<file path="src/rtl/bin_to_bcd_seq.sv">
// Sequential 14-bit binary to 4-digit BCD converter (double dabble).
// Define BCD_BLANK_EN to enable leading-zero blank flags.
module bin_to_bcd_seq (
  input  logic        clk,
  input  logic        rst,
  input  logic        start,
  input  logic [13:0] bin_in,
  output logic        busy,
  output logic        done,
  output logic [3:0]  bcd_thou,
  output logic [3:0]  bcd_hund,
  output logic [3:0]  bcd_tens,
  output logic [3:0]  bcd_ones,
  output logic        overflow,
  output logic [3:0]  blank
);

  typedef enum logic [1:0] {
    IDLE,
    SHIFT,
    DONE
  } state_t;

  state_t      state_q, state_d;
  logic [13:0] bin_q, bin_d;
  logic [15:0] scr_q, scr_d;
  logic [3:0]  cnt_q, cnt_d;
  logic        ovf_q, ovf_d;
  logic        load;
  logic [15:0] adj;
  logic [29:0] sh;
  logic [15:0] dig_nx;

  always_comb begin
    adj = scr_q;
    for (int i = 0; i < 4; i++) begin
      if (scr_q[4*i+:4] >= 4'd5) begin
        adj[4*i+:4] = scr_q[4*i+:4] + 4'd3;
      end
    end
    sh = {adj, bin_q} << 1;
  end

  always_comb begin
    state_d = state_q;
    bin_d   = bin_q;
    scr_d   = scr_q;
    cnt_d   = cnt_q;
    ovf_d   = ovf_q;
    load    = 1'b0;
    unique case (state_q)
      IDLE: begin
        if (start) begin
          bin_d   = bin_in;
          scr_d   = 16'd0;
          cnt_d   = 4'd0;
          ovf_d   = (bin_in > 14'd9999);
          state_d = SHIFT;
        end
      end
      SHIFT: begin
        {scr_d, bin_d} = sh;
        cnt_d = cnt_q + 4'd1;
        if (cnt_q == 4'd13) begin
          state_d = DONE;
        end
      end
      DONE: begin
        load    = 1'b1;
        state_d = IDLE;
      end
      default: state_d = IDLE;
    endcase
  end

  always_ff @(posedge clk or negedge rst) begin
    if (!rst) begin
      state_q <= IDLE;
      bin_q   <= '0;
      scr_q   <= '0;
      cnt_q   <= '0;
      ovf_q   <= 1'b0;
    end else begin
      state_q <= state_d;
      bin_q   <= bin_d;
      scr_q   <= scr_d;
      cnt_q   <= cnt_d;
      ovf_q   <= ovf_d;
    end
  end

  // Out-of-range inputs saturate to 9999.
  assign dig_nx = ovf_q ? 16'h9999 : scr_q;

  always_ff @(posedge clk or negedge rst) begin
    if (!rst) begin
      busy     <= 1'b0;
      done     <= 1'b0;
      overflow <= 1'b0;
      bcd_thou <= 4'd0;
      bcd_hund <= 4'd0;
      bcd_tens <= 4'd0;
      bcd_ones <= 4'd0;
    end else begin
      busy <= (state_d != IDLE);
      done <= load;
      if (load) begin
        overflow <= ovf_q;
        bcd_thou <= dig_nx[15:12];
        bcd_hund <= dig_nx[11:8];
        bcd_tens <= dig_nx[7:4];
        bcd_ones <= dig_nx[3:0];
      end
    end
  end

`ifdef BCD_BLANK_EN
  logic [3:0] blank_nx;

  always_comb begin
    blank_nx    = 4'b0000;
    blank_nx[3] = (dig_nx[15:12] == 4'd0);
    blank_nx[2] = blank_nx[3] && (dig_nx[11:8] == 4'd0);
    blank_nx[1] = blank_nx[2] && (dig_nx[7:4] == 4'd0);
  end

  always_ff @(posedge clk or negedge rst) begin
    if (!rst) begin
      blank <= 4'b1110;
    end else if (load) begin
      blank <= blank_nx;
    end
  end
`else
  assign blank = 4'b0000;
`endif

endmodule

</file>
<file path="config.mk">
export PLATFORM = asap7
export DESIGN_NAME = bin_to_bcd_seq
export DESIGN_NICKNAME = d
export VERILOG_FILES = /design/src/rtl/bin_to_bcd_seq.sv
export SDC_FILE = /design/constraint.sdc
export NUM_CORES = 1
export LEC_CHECK = 0
export BUFFER_PORTS_ARGS = -buffer_cell BUFx4_ASAP7_75t_R
export CORE_MARGIN = 2
export CORE_UTILIZATION = 25
export CORNER = BC
export CTS_BUF_LIST = BUFx16f_ASAP7_75t_R
export CTS_CLUSTER_DIAMETER = 30
export CTS_CLUSTER_SIZE = 14
export DETAILED_ROUTE_END_ITERATION = 7
export GPL_ROUTABILITY_DRIVEN = 0
export PLACE_DENSITY_LB_ADDON = 0.1
export RECOVER_POWER = 50
export SETUP_SLACK_MARGIN = 2.0
export SLEW_MARGIN = 20
export SYNTH_ARGS = -nofsm -noshare
export SYNTH_HDL_FRONTEND = slang
export SYNTH_SLANG_ARGS = --single-unit
</file>
<file path="constraint.sdc">
# times in ps, capacitances in fF
create_clock -name clk -period 180 [get_ports clk]
set_clock_uncertainty 5 [all_clocks]
set_input_delay 36 -clock clk [delete_from_list [all_inputs] [get_ports clk]]
set_output_delay 36 -clock clk [all_outputs]
set_load 1 [all_outputs]
</file>
<file path="asap7_excerpts/config.mk">
# From asap7/config.mk (excerpt)
# The design's config.mk overrides what is set with ?=.
export DONT_USE_CELLS          = *x1p*_ASAP7* *xp*_ASAP7*
export DONT_USE_CELLS          += SDF* ICG*
export IO_PLACER_H             ?= M4
export IO_PLACER_V             ?= M5
export MIN_ROUTING_LAYER       ?= M2
export MIN_CLK_ROUTING_LAYER   ?= M4
export MAX_ROUTING_LAYER       ?= M7
</file>
<file path="asap7_excerpts/tech.lef">
# From asap7/lef/asap7_tech_1x_201209.lef (excerpt)
LAYER M1
  TYPE ROUTING ;
  DIRECTION VERTICAL ;
  PITCH 0.036 ;
  WIDTH 0.018 ;
END M1
LAYER M2
  TYPE ROUTING ;
  DIRECTION HORIZONTAL ;
  WIDTH 0.018 ;
  PITCH 0.045 0.036 ;
END M2
LAYER M3
  TYPE ROUTING ;
  DIRECTION VERTICAL ;
  PITCH 0.036 ;
  WIDTH 0.018 ;
END M3
LAYER M4
  TYPE ROUTING ;
  DIRECTION HORIZONTAL ;
  PITCH 0.048 ;
  WIDTH 0.024 ;
END M4
LAYER M5
  TYPE ROUTING ;
  DIRECTION VERTICAL ;
  PITCH 0.048 ;
  WIDTH 0.024 ;
END M5
LAYER M6
  TYPE ROUTING ;
  DIRECTION HORIZONTAL ;
  PITCH 0.064 ;
  WIDTH 0.032 ;
END M6
LAYER M7
  TYPE ROUTING ;
  DIRECTION VERTICAL ;
  PITCH 0.064 ;
  WIDTH 0.032 ;
  TYPE ROUTING ;
  DIRECTION VERTICAL ;
END M7
# From asap7/lef/asap7sc7p5t_28_R_1x_220121a.lef (excerpt)
SITE asap7sc7p5t
  CLASS CORE ;
  SIZE 0.054 BY 0.270 ;
END asap7sc7p5t
</file>
<file path="asap7_excerpts/setRC.tcl">
# From asap7/setRC.tcl (excerpt)
# kohm/um and fF/um, for estimates until the routed wires are extracted.
set_layer_rc -layer M2 -resistance 4.62311E-02 -capacitance 1.84542E-01
set_layer_rc -layer M3 -resistance 3.63251E-02 -capacitance 1.53955E-01
set_layer_rc -layer M4 -resistance 2.03083E-02 -capacitance 1.89434E-01
set_layer_rc -layer M5 -resistance 1.93005E-02 -capacitance 1.71593E-01
set_layer_rc -layer M6 -resistance 1.18619E-02 -capacitance 1.76146E-01
set_layer_rc -layer M7 -resistance 1.25311E-02 -capacitance 1.47030E-01
set_wire_rc -signal -resistance 3.23151E-02 -capacitance 1.73323E-01
set_wire_rc -clock -resistance 5.13971E-02 -capacitance 1.44549E-01
</file>
<file path="asap7_excerpts/cells.lib">
/* Excerpt of the cell library that the flow read, with its values unchanged. Cells: for some kinds
   of gate, the type with the most instances after synthesis of the first run. It also covers part
   of the worst setup path after synthesis of the first run. Some of that path's arcs have their
   delay table, in full. The other tables are samples, cut to their first index points. Units and
   nominal conditions, the same in each file, are given once. Everything else is left out. */
/* asap7/lib/NLDM/asap7sc7p5t_AO_RVT_FF_nldm_211120.lib.gz */
library (asap7sc7p5t_AO_RVT_FF_nldm_211120) {
  delay_model : table_lookup;
  capacitive_load_unit (1,ff);
  leakage_power_unit : "1pW";
  time_unit : "1ps";
  voltage_unit : "1V";
  nom_temperature : 0;
  nom_voltage : 0.77;
  operating_conditions (PVT_0P77V_0C) {
    process : 1;
    temperature : 0;
    voltage : 0.77;
  }
  cell (AO21x1_ASAP7_75t_R) {
    area : 0.08748;
    leakage_power () {
      value : 82.0151;
    }
    pin (Y) {
      direction : output;
      function : "(A1 * A2) + (B)";
    }
    pin (A1) {
      direction : input;
      capacitance : 0.620008;
      rise_capacitance : 0.620008;
      fall_capacitance : 0.611597;
    }
    pin (A2) {
      direction : input;
      capacitance : 0.634173;
      rise_capacitance : 0.634173;
      fall_capacitance : 0.634001;
    }
    pin (B) {
      direction : input;
      capacitance : 0.634463;
      rise_capacitance : 0.626818;
      fall_capacitance : 0.634463;
    }
  }
}
/* asap7/lib/NLDM/asap7sc7p5t_INVBUF_RVT_FF_nldm_220122.lib.gz */
library (asap7sc7p5t_INVBUF_RVT_FF_nldm_211120) {
  cell (INVx1_ASAP7_75t_R) {
    area : 0.04374;
    leakage_power () {
      value : 32.6162;
    }
    pin (Y) {
      direction : output;
      function : "!A";
    }
    pin (A) {
      direction : input;
      capacitance : 0.683716;
      rise_capacitance : 0.683678;
      fall_capacitance : 0.683716;
    }
  }
}
/* asap7/lib/NLDM/asap7sc7p5t_OA_RVT_FF_nldm_211120.lib.gz */
library (asap7sc7p5t_OA_RVT_FF_nldm_211120) {
  lu_table_template (delay_template_7x7_x1) {
    variable_1 : input_net_transition;
    variable_2 : total_output_net_capacitance;
  }
  cell (OAI21x1_ASAP7_75t_R) {
    area : 0.11664;
    pin (Y) {
      direction : output;
      function : "(!A1 * !A2) + (!B)";
      timing () {
        related_pin : "A1";
        timing_sense : negative_unate;
        timing_type : combinational;
        cell_rise (delay_template_7x7_x1) {
          index_1 ("5, 10, 20, 40, 80, 160, 320");
          index_2 ("0.72, 1.44, 2.88, 5.76, 11.52, 23.04, 46.08");
          values ( \
            "7.6241, 9.54004, 13.247, 20.5936, 35.1885, 64.3767, 122.719", \
            "9.12952, 11.0154, 14.7337, 22.0504, 36.7651, 65.9289, 124.215", \
            "11.6419, 13.9745, 17.9575, 25.3339, 39.8842, 68.9281, 127.262", \
            "15.0582, 18.0923, 23.2044, 31.831, 46.4458, 75.3441, 133.735", \
            "19.9028, 23.8258, 30.5066, 41.588, 58.9753, 88.3953, 146.111", \
            "27.3357, 32.2726, 40.6349, 55.1452, 78.124, 113.971, 172.629", \
            "39.0794, 45.3435, 56.0742, 74.0835, 104.022, 150.002, 223.298" \
          );
        }
      }
    }
    pin (A1) {
      direction : input;
      capacitance : 1.23921;
      rise_capacitance : 1.23921;
      fall_capacitance : 1.22492;
    }
    pin (A2) {
      direction : input;
      capacitance : 1.07892;
      rise_capacitance : 1.07761;
      fall_capacitance : 1.07892;
    }
    pin (B) {
      direction : input;
      capacitance : 1.37889;
      rise_capacitance : 1.37827;
      fall_capacitance : 1.37889;
    }
  }
}
/* asap7/lib/NLDM/asap7sc7p5t_SEQ_RVT_FF_nldm_220123.lib */
library (asap7sc7p5t_SEQ_RVT_FF_nldm_220123) {
  lu_table_template (delay_template_7x7) {
    variable_1 : input_net_transition;
    variable_2 : total_output_net_capacitance;
  }
  power_lut_template (passive_power_template_7x1) {
    variable_1 : input_transition_time;
  }
  cell (DFFASRHQNx1_ASAP7_75t_R) {
    area : 0.37908;
    leakage_power () {
      value : 190.671;
    }
    pin (QN) {
      direction : output;
      function : "IQN";
      timing () {
        related_pin : "CLK";
        timing_sense : non_unate;
        timing_type : rising_edge;
        cell_rise (delay_template_7x7) {
          index_1 ("5, 10, 20, 40, 80, 160, 320");
          index_2 ("0.72, 1.44, 2.88, 5.76, 11.52, 23.04, 46.08");
          values ( \
            "36.9439, 40.4758, 46.3054, 55.9834, 72.4464, 103.23, 163.707", \
            "38.459, 42.001, 47.8334, 57.5094, 74.0094, 104.727, 165.441", \
            "41.1668, 44.7092, 50.5411, 60.2201, 76.7139, 107.432, 168.159", \
            "45.1073, 48.6359, 54.4694, 64.1477, 80.6348, 111.372, 172.001", \
            "50.24, 53.786, 59.6159, 69.2883, 85.7843, 116.456, 177.253", \
            "56.9003, 60.432, 66.263, 75.9417, 92.3965, 123.158, 183.723", \
            "64.9872, 68.507, 74.3301, 83.9773, 100.474, 131.281, 191.669" \
          );
        }
      }
    }
    pin (CLK) {
      direction : input;
      capacitance : 0.503152;
      rise_capacitance : 0.503152;
      fall_capacitance : 0.502958;
      internal_power () {
        when : "(!D * !RESETN * !SETN * !QN)";
        rise_power (passive_power_template_7x1) {
          index_1 ("5, 10");
          values ( \
            "0.3345, 0.32966" \
          );
        }
      }
    }
    pin (D) {
      direction : input;
      capacitance : 0.623429;
      rise_capacitance : 0.623429;
      fall_capacitance : 0.620511;
    }
    pin (RESETN) {
      direction : input;
      capacitance : 0.802909;
      rise_capacitance : 0.802909;
      fall_capacitance : 0.800303;
    }
    pin (SETN) {
      direction : input;
      capacitance : 1.16446;
      rise_capacitance : 1.16211;
      fall_capacitance : 1.16446;
    }
    ff (IQN,IQNN) {
      clear : "!SETN";
      clocked_on : "CLK";
      next_state : "!D";
      preset : "!RESETN";
    }
  }
}
</file>
**Cells and area after synthesis of the first run, for the excerpt's cell types**

Cells by type:

| cell type | count | total area (µm²) |
|---|---|---|
| DFFASRHQNx1 | 56 | 21.228 |
| INVx1 | 45 | 1.968 |
| AO21x1 | 22 | 1.925 |
| OAI21x1 | 11 | 1.283 |
| other types (22) | 154 | 15.455 |
| all cells | 288 | 41.859 |

**Worst setup path after synthesis of the first run, arc by arc**

Ideal clock, no wire load.

- Path type: flip-flop to flip-flop
- Clock arrival at the launching flip-flop: 0.0 ps

Arc by arc:

| cell type | arc | edge in and out | input slew (ps) | load capacitance (fF) | arc delay (ps) |
|---|---|---|---|---|---|
| DFFASRHQNx1 | CLK -> QN | rise -> rise | 0.0 | 1.33 | 38.4 |
| BUFx6f | A -> Y | rise -> rise | 17.7 | 6.75 | 16.9 |
| INVx4 | A -> Y | rise -> fall | 10.4 | 6.43 | 8.3 |
| OAI21x1 | A1 -> Y | fall -> rise | 10.4 | 4.21 | 18.3 |
| INVx2 | A -> Y | rise -> fall | 30.0 | 3.96 | 13.1 |
| BUFx6f | A -> Y | fall -> fall | 16.3 | 6.55 | 17.3 |
| OA211x2 | C -> Y | fall -> fall | 9.2 | 1.24 | 28.0 |
| AOI21x1 | B -> Y | fall -> rise | 10.8 | 0.62 | 9.0 |

- Arrival time: 149.3 ps
- Data required time: 159.8 ps
- Setup slack: 10.5 ps

==> results of run 1 <==
## power breakdown
group	switching [mW]	internal, mW	total [mW]	leakage [nW]
clock	0.175	0.258	0.432	1.70
sequential	0.207	0.709	0.916	6.16
combinational	0.499	0.612	1.11	16.9
total	0.881	1.58	2.46	24.8
## flip-flops by register name, summed over array words and instances (netlist names)
signal,cells
state_q,2
scr_q,16
bcd_tens,4
bin_q,14
ovf_q,1
bcd_thou,4
done,1
overflow,1
busy,1
bcd_hund,4
cnt_q,4
bcd_ones,4
## worst max-delay path by stage
stage                  end  slack, ps        from
2_1_floorplan     bin_q[3]         10  state_q[0]
3_3_place_gp      bin_q[8]          4  state_q[0]
3_5_place_dp      bin_q[3]          1  state_q[0]
4_1_cts           bin_q[9]          8  state_q[0]
5_1_grt        bcd_hund[1]          3  state_q[0]
6_report       bcd_hund[1]          9  state_q[0]
## synth_stat cells, drive strengths merged
master / number
AO21: 22
OA211: 16
AND4: 4
OAI22: 9
TIEHI: 1
AO32: 6
OR2: 1
DFFASRHQN: 56
OAI21: 11
TIELO: 1
AO22: 1
AND2: 3
OA21: 7
NAND2: 11
AOI21: 19
OR3: 20
XNOR2: 4
BUF: 25
AND3: 14
NOR2: 6
OR4: 3
INV: 48
## kinds of logic (layout without fill, tap and decap cells)
| group | Yosys count | count (layout) |
|---|---|---|
| DFF | 56 | 56 |
| other | 2 | 60 |
| buffers and inverters | 73 | 111 |
| xor gates and xnor gates | 4 | 4 |
| and+or+nand+nor | 62 | 62 |
| AOI/OAI and AO/OA | 91 | 91 |
## through the flow
| step | power [mW] | worst slack [ps] | cells | hold slack (ps) |
|---|---|---|---|---|
| 2_1_floorplan | 1.80 | 10.5 | 346 | 14.1 |
| 5_1_grt | 2.57 | 2.73 | 478 | 13.9 |
| 4_1_cts | 2.48 | 7.80 | 477 | 13.6 |
| 3_5_place_dp | 2.05 | 1.42 | 469 | 33.2 |
| 3_3_place_gp | 2.04 | 3.80 | 469 | 33.2 |
| 6_report | 2.46 | 9.23 | 478 | 15.7 |
## cell type report
class | count | share of cell area
clock buffers | 5 | 0.0305
clock inverters | 3 | 0.00278
inverters | 48 | 0.0419
multi-input cells | 157 | 0.311
flip-flops and latches | 56 | 0.404
well taps | 94 | 0.0522
tie cells | 60 | 0.0500
repair buffers | 55 | 0.107
## timing repair
item / CTS / global route
endpoints found under the setup margin: 11 / 9
setup buffers: 0 / 1
resized for setup: 1 / 1
pin swaps: 0 / 0
## worst max-delay path, stage by stage (launching register included)
cell	delay (ps)
DFFASRHQNx1	52
BUFx6f	23
NAND2x1	17
BUFx3	24
BUFx6f	17
AO21x1	15
## per-layer routing
| metal | wire length [microns] | vias up | part of all wire |
|---|---|---|---|
| M6 | 0 | 0 | 0 |
| M3 | 432 | 95 | 0.48 |
| M5 | 18 | 0 | 0.020 |
| M4 | 66 | 18 | 0.073 |
| M7 | 0 | - | 0 |
| M2 | 391 | 1642 | 0.43 |
| M1 | - | 1095 | - |
==> summary.md, run 1 <==
| Metric | Value |
|---|---|
| Clk sinks | `56` |
| Endpoint class of the critical path | `flip-flop` |
| First-pass GRT wire length | `1.44 mm` |
| Adder-Cell Fraction of Synth Area | `0` |
| Max clock buf depth | `2` |
| Worst setup path category | `flip-flop to flip-flop` |
| Ratio of cells with drive above 1 in the final layout | `0.247` |
| Cell variety after synth | `26` |
| Slew at the pin closest to its max-slew limit | `192 ps` |
| Row cnt | `47` |
| Top cell type's share of synthesized area | `0.507` |
| DR pass1 iterations | `2` |
| Syn Area/Cell | `0.145 sq um` |
| Post-route cell area | `52.5 sq um` |
| Vias in the first global route | `2,630` |
| Status | `finished clean` |
| Reg2Reg Launch Point | `state_q[0]` |
| Fin. Hold Viols | `0` |
| P&R area growth vs syn | `25.4%` |
| Core area | `163 sq um` |
| Routed vias/inst | `5.96` |
| Cells after Synth | `288` |
| Horiz. Die Dim | `16.9 microns` |
| Peak Freq | `5860 MHz` |
| H-tree depth | `2` |
| Setup TNS | `0 ps` |
| Max capacitance violation total | `0` |
| Antenna-violating nets left | `0` |
| XOR/XNOR share of the synthesized area | `0.0153` |
| GRT Util Overall | `0.0401` |
| CTS Root Buffer Type | `BUFx16f` |
| Worst hold-check path type | `input pin to flip-flop` |
| Power per cell area | `46,800 mW/mm^2` |
| Period utilization | `0.949` |
| Cell taking the most area after synthesis | `DFFASRHQNx1` |
| DR WL/cell | `1.90 microns` |
| Hold Path Depth | `2` |
| Synthesized area | `41.9 sq um` |
| Worst Reg-to-Reg Cells | `5` |
| Nets | `400` |
| Minimum clock period | `171 ps` |
| R2R Setup Slk | `9 ps` |
| Total die area | `287 sq um` |
| CTS Buf Count | `5` |
| Largest net degree at the start of global routing | `57` |
| Worst relative slew slack | `0.400` |
| M3 usage | `0.0772` |
| Port Buffer Count | `35` |
| GR peak layer | `M2` |
| Detailed placer's ending HPWL | `642 microns` |
| Area of the multi-input gates | `16.3 sq um` |
| Starting Density | `0.257` |
| Final antenna diode count | `0` |
| Initial DRC Count | `36` |
| Final setup viols | `0` |
| CP max FO | `15` |
| Synth top area cells | `DFFASRHQNx1, AOI21x1, INVx1, AO21x1, OA211x2` |
| Most frequent cells in the layout | `DFFASRHQNx1, TIEHIx1, INVx1, BUFx4, AO21x1` |
| Total Wirelength | `908 microns` |
| Worst skew pair latency | `33 ps` |
| Worst Hold Launch | `bin_in[0]` |
| Largest family of logic cells by synthesized area | `compound AO/OA/AOI/OAI gates` |
| CTS tree | `built` |
| YS warnings | `1` |
| VDD IR max | `0.00807 V` |
| Clock-pin slew on the worst setup and hold paths | `10 ps` |
| Io pins | `40` |
| M4 usage | `0.0206` |
| Slew Viols, Final | `0` |
| Worst EP required | `195 ps` |
| Critical Path AT | `186 ps` |
| CP Launch Type | `flip-flop` |
| Fill cells | `812` |
| Dpl cell area | `50.7 sq um` |
| Area fraction in compound gates after synthesis | `0.242` |
| DRC | `0` |
| Gr ovfl total | `0` |
| Synth Register Bits | `56` |
| Sequential area share after synthesis | `0.507` |
| RSZ-0062 raised after global routing | `no` |
| Worst reg2reg endpoint | `bcd_hund[1]` |
| Simple-Gate Fraction of Synth Area | `0.132` |
| Final core occ | `0.322` |
| Leak | `24.8 nW` |
| Hold buffer count at CTS | `0` |
| M2 Use GR | `0.0887` |
| Area occupied by registers | `21.2 sq um` |
| Via count | `2,850` |
| Die H | `16.9 microns` |
| WHS Endpoint | `bin_q[0]` |
(Power assumes the default switching activity.)
==> run 2: changes to the inputs <==
--- a/config.mk
+++ b/config.mk
@@ -6,6 +6,8 @@
 export NUM_CORES = 1
 export LEC_CHECK = 0
 export BUFFER_PORTS_ARGS = -buffer_cell BUFx4_ASAP7_75t_R
+export CELL_PAD_IN_SITES_DETAIL_PLACEMENT = 1
+export CELL_PAD_IN_SITES_GLOBAL_PLACEMENT = 1
 export CORE_MARGIN = 2
 export CORE_UTILIZATION = 25
 export CORNER = BC
==> run 2 against run 1 <==
Worst hold slack improved by 0.51 ps. Wire length rose by 8.5%. Clock-buffer cell count unchanged. Sequential share of layout area up 0.37 points. Cell count shrank 1.0%. Final area decreased by 0.92%. Register-to-register slack about the same. Power down 0.32%. Combinational power barely moved. Non-clock buffer count fell by 5. Largest power group unchanged.
==> summary.md, run 2 (synthesis gave the netlist of run 1 again) <==
| Metric | Value |
|---|---|
| Status | `finished clean` |
| Worst-path cell chain | `BUFx6f -> NAND2x1 -> BUFx6f -> OR3x1 -> OAI21x1` |
| CP max FO | `16` |
| Horiz. Die Dim | `16.9 microns` |
| Via count | `2,874` |
| Max capacitance violation total | `0` |
| Gr ovfl total | `0` |
| CP Launch Type | `flip-flop` |
| Setup WS post-layout | `7.81 ps` |
| Fill cells | `927` |
| DR pass1 iterations | `4` |
| Nets | `395` |
| H-tree depth | `2` |
| Final setup viols | `0` |
| Ratio of cells with drive above 1 in the final layout | `0.237` |
| Antenna-violating nets left | `0` |
| Die H | `16.9 microns` |
| Largest register by flop count | `scr_q` |
| Slew at the pin closest to its max-slew limit | `194 ps` |
| Peak Freq | `5810 MHz` |
| Detailed placer's ending HPWL | `681 microns` |
| Setup TNS | `0 ps` |
| Worst relative slew slack | `0.393` |
| Minimum clock period | `172 ps` |
| Period utilization | `0.957` |
| CTS Root Buffer Type | `BUFx16f` |
| Port Buffer Count | `35` |
| Area occupied by registers | `21.2 sq um` |
| Clk sinks | `56` |
| RSZ-0062 raised after global routing | `no` |
| DRC | `0` |
| Number of flip-flops in the largest register | `16` |
| Power per cell area | `47,100 mW/mm^2` |
| Regs by FF count | `scr_q x16, bin_q x14` |
| First-pass GRT wire length | `1.55 mm` |
| Dpl ws | `-0.656 ps` |
| Total die area | `287 sq um` |
| Worst skew pair latency | `34 ps` |
| DR WL/cell | `2.08 microns` |
| Non-filler cells, final | `473` |
| Total Wirelength | `985 microns` |
| Core area | `163 sq um` |
| Starting Density | `0.257` |
| Leak | `24.2 nW` |
| Largest net degree at the start of global routing | `57` |
| Initial DRC Count | `47` |
| Worst EP required | `193 ps` |
| Vias in the first global route | `2,811` |
| CTS tree | `built` |
| Max clock buf depth | `2` |
| Io pins | `40` |
| Crit path top cell by count | `BUFx6f` |
| Placed Cells | `465` |
| Fin. Hold Viols | `0` |
| Area of the multi-input gates | `16.3 sq um` |
| Routed vias/inst | `6.08` |
| Final antenna diode count | `0` |
| Hold buffer count at CTS | `0` |
| Worst hold-check path type | `input pin to flip-flop` |
| Slew Viols, Final | `0` |
| Clock-pin slew on the worst setup and hold paths | `10 ps` |
| Endpoint class of the critical path | `flip-flop` |
| Slowest cell delay on critical path | `52 ps` |
| CTS Buf Count | `5` |
| Critical Path AT | `185 ps` |
| P&R area growth vs syn | `24.3%` |
| Row cnt | `47` |
| Most frequent cells in the layout | `DFFASRHQNx1, TIEHIx1, INVx1, BUFx4, AO21x1` |
| Critical Path Slowest Stage Cell | `DFFASRHQNx1` |
| Worst setup path category | `flip-flop to flip-flop` |
| VDD IR max | `0.00799 V` |
| GRT Util Overall | `0.0431` |
-- run 2: changes by cell type in the layout (fill, tap and decap cells not counted) --
| cell | change |
|---|---|
| INVx4 | +1 |
| INVx3 | -1 |
| BUFx3 | -4 |
| BUFx6f | -1 |
-- run 2: through the flow --
step | hold WS, ps | area, sq um | power [mW] | util
global placement | 33.1 | 50.3 | 2.04 | 0.308
CTS | 14.1 | 52.0 | 2.48 | 0.319
finish | 16.2 | 52.0 | 2.45 | 0.319
global route | 14.4 | 52.0 | 2.56 | 0.319
detailed placement | 33.5 | 50.3 | 2.04 | 0.308
floorplan | 14.1 | 44.4 | 1.80 | -
-- run 2: repair_timing --
action,in CTS,in global routing
setup buffers,0,0
endpoints found under the setup margin,12,22
pin swaps,0,1
gates cloned,0,0
resized for setup,1,2
-- run 2: final timing paths --
kind / start / endpoint / slack, ps / depth (start not counted)
min in group asynchronous: rst / cnt_q[2] / 37 / 1
hold reg to reg: bcd_hund[2] / bcd_hund[2] / 33 / 1
hold / removal: bin_in[0] / bin_q[0] / 16 / 2
max in group asynchronous: rst / bcd_ones[0] / 98 / 1
setup reg to reg: state_q[0] / bcd_thou[2] / 8 / 5
setup / recovery: state_q[0] / bcd_thou[2] / 8 / 5
-- run 2: layout make-up --
class | count | area share
Sequential cell | 56 | 0.408
Multi-Input combinational cell | 157 | 0.314
Timing Repair Buffer | 50 | 0.0989
Tap cell | 94 | 0.0527
Tie cell | 60 | 0.0504
Inverter | 48 | 0.0426
Clock buffer | 5 | 0.0308
Clock inverter | 3 | 0.00280
-- run 2: critical path: cells and delay by family (launching register included) --
family                 cells  cell delay [ps]
AOI/OAI and AO/OA          1                6
buffers and inverters      2               42
DFF                        1               52
and+or+nand+nor            2               42
-- run 2: where the power goes --
group,internal (mW),leakage (nW),total [mW],switching (mW)
clock network,0.258,1.70,0.433,0.175
registers,0.709,6.16,0.921,0.213
logic,0.596,16.3,1.10,0.502
-- run 2: metal layers --
layer | global-route usage | up-vias | routed length (microns)
M7 | 0 | - | 0
M6 | 0 | 0 | 0
M5 | 0.0146 | 0 | 28
M4 | 0.0158 | 22 | 60
M3 | 0.0802 | 93 | 442
M2 | 0.101 | 1674 | 453
M1 | - | 1085 | -
==> run 3: changes to the inputs <==
--- a/config.mk
+++ b/config.mk
@@ -16,6 +16,7 @@
 export CTS_CLUSTER_SIZE = 14
 export DETAILED_ROUTE_END_ITERATION = 7
 export GPL_ROUTABILITY_DRIVEN = 0
+export MAX_ROUTING_LAYER = M5
 export PLACE_DENSITY_LB_ADDON = 0.1
 export RECOVER_POWER = 50
 export SETUP_SLACK_MARGIN = 2.0
==> run 3 against run 2 <==
Register-to-register slack barely moved. Power fell by 0.15%. Non-clock buffer count did not move. Critical path depth did not move. Die area did not move. Flip-flop and latch count did not move. Final area barely moved. Setup slack got worse by 1.5 ps. Combinational power barely moved. Sequential share of layout area barely moved. Maximum frequency fell by 0.84%. Highest routed layer unchanged.
==> summary.md, run 3 (synthesis gave the netlist of run 1 again) <==
| Metric | Value |
|---|---|
| Power per cell area | `47,100 mW/mm^2` |
| VDD IR max | `0.00759 V` |
| Fin. Hold Viols | `0` |
| Cell family with most CP delay | `buffers and inverters` |
| Setup TNS | `0 ps` |
| Non-filler cells, final | `473` |
| Worst hold-check path type | `input pin to flip-flop` |
| Placed Cells | `465` |
| Minimum clock period | `174 ps` |
| CP Buf/Inv Count | `3` |
| Worst EP required | `194 ps` |
| Initial DRC Count | `89` |
| Antenna-violating nets left | `0` |
| Io pins | `40` |
| Core area | `163 sq um` |
| WHS Endpoint | `bin_q[0]` |
| R2R Setup Slk | `6 ps` |
| Row cnt | `47` |
| Worst setup path category | `flip-flop to flip-flop` |
| M4 usage | `0.0210` |
| Vias in the first global route | `2,801` |
| Total Wirelength | `966 microns` |
| Worst relative slew slack | `0.342` |
| Final setup viols | `0` |
| CTS Buf Count | `5` |
| First-pass GRT wire length | `1.54 mm` |
| Fill cells | `920` |
| Worst reg2reg endpoint | `overflow` |
| Detailed placer's ending HPWL | `678 microns` |
| Worst-path cell chain | `BUFx6f -> NAND2x1 -> INVx2 -> BUFx3 -> OA21x2` |
| M3 usage | `0.0784` |
| Ratio of cells with drive above 1 in the final layout | `0.237` |
| GR peak layer | `M2` |
| Via count | `2,836` |
| Hold Path Depth | `2` |
| Total chip power | `2.45 mW` |
| Die H | `16.9 microns` |
| Period utilization | `0.965` |
| CTS tree | `built` |
| H-tree depth | `2` |
| Critical Path Slowest Stage Cell | `DFFASRHQNx1` |
| Setup WS post-layout | `6.35 ps` |
| Routed vias/inst | `6.00` |
| Regs by FF count | `scr_q x16, bin_q x14` |
| Port Buffer Count | `35` |
| Gr ovfl total | `0` |
| Post-CTS Setup Inserts | `0` |
| Dpl ws | `-0.172 ps` |
| M2 Use GR | `0.0989` |
| Largest register by flop count | `scr_q` |
| DR pass1 iterations | `3` |
| Worst skew pair latency | `34 ps` |
| Largest net degree at the start of global routing | `57` |
| Endpoint class of the critical path | `flip-flop` |
| Setup crit start | `state_q[0]` |
| Slew Viols, Final | `0` |
| Worst Hold Launch | `bin_in[0]` |
| Leak | `24.1 nW` |
| Status | `finished clean` |
| CTS Root Buffer Type | `BUFx16f` |
| Max clock buf depth | `2` |
| Hold Worst Slack | `16.8 ps` |
| CP max FO | `15` |
| Slew at the pin closest to its max-slew limit | `211 ps` |
| P&R area growth vs syn | `24.2%` |
| Slowest cell delay on critical path | `52 ps` |
| Nets | `395` |
| DRC | `0` |
| GRT Util Overall | `0.0557` |
| Starting Density | `0.257` |
| Critical Path AT | `188 ps` |
| Clock-pin slew on the worst setup and hold paths | `10 ps` |
| RSZ-0062 raised after global routing | `no` |
| Total die area | `287 sq um` |
| Final antenna diode count | `0` |
| Peak Freq | `5760 MHz` |
| Reg2Reg Launch Point | `state_q[0]` |
| CP Launch Type | `flip-flop` |
| DR WL/cell | `2.04 microns` |
| Worst Reg-to-Reg Cells | `5` |
| Horiz. Die Dim | `16.9 microns` |
| Most frequent cells in the layout | `DFFASRHQNx1, TIEHIx1, INVx1, BUFx4, AO21x1` |
| Number of flip-flops in the largest register | `16` |
| Max capacitance violation total | `0` |
| Clk sinks | `56` |
## run 3: worst max path at each step
stage | depth (start not counted) | slack (ps) | to
global route | 5 | 2 | bcd_ones[3]
global placement | 5 | 2 | bin_q[4]
floorplan | 7 | 10 | bin_q[3]
finish | 5 | 6 | overflow
detailed placement | 5 | -0.2 | bin_q[6]
CTS | 5 | 4 | overflow
## run 3: through the flow
step	utilization	cell area (sq um)
after CTS	0.319	52.0
after global routing	0.319	52.0
after global placement	0.308	50.3
after detailed placement	0.308	50.3
final	0.319	52.0
after floorplan	-	44.4
## run 3: routing by layer
layer | up-vias | wire (microns)
M1 | 1085 | -
M2 | 1633 | 425
M3 | 96 | 442
M4 | 22 | 72
M5 | 0 | 26
M6 | 0 | 0
M7 | - | 0
## run 3: final cells by class
type                       instances  area, sq um  area share
multi-input combinational        157         16.3       0.314
tap                               94         2.74      0.0527
inverter                          48         2.20      0.0423
timing repair buffer              50         5.15      0.0990
clock inverter                     3        0.146     0.00280
sequential                        56         21.2       0.408
clock buffer                       5         1.60      0.0308
tie                               60         2.62      0.0505
## run 3: power by group
group	switching, mW	leakage, nW	internal, mW
Combinational	0.499	16.3	0.596
Sequential	0.211	6.16	0.709
Clock	0.175	1.70	0.258
## run 3: what timing repair did
item | 4_1_cts | 5_1_grt
setup endpoints to repair | 12 | 11
hold buffers | 0 | 0
gates resized for setup | 1 | 1
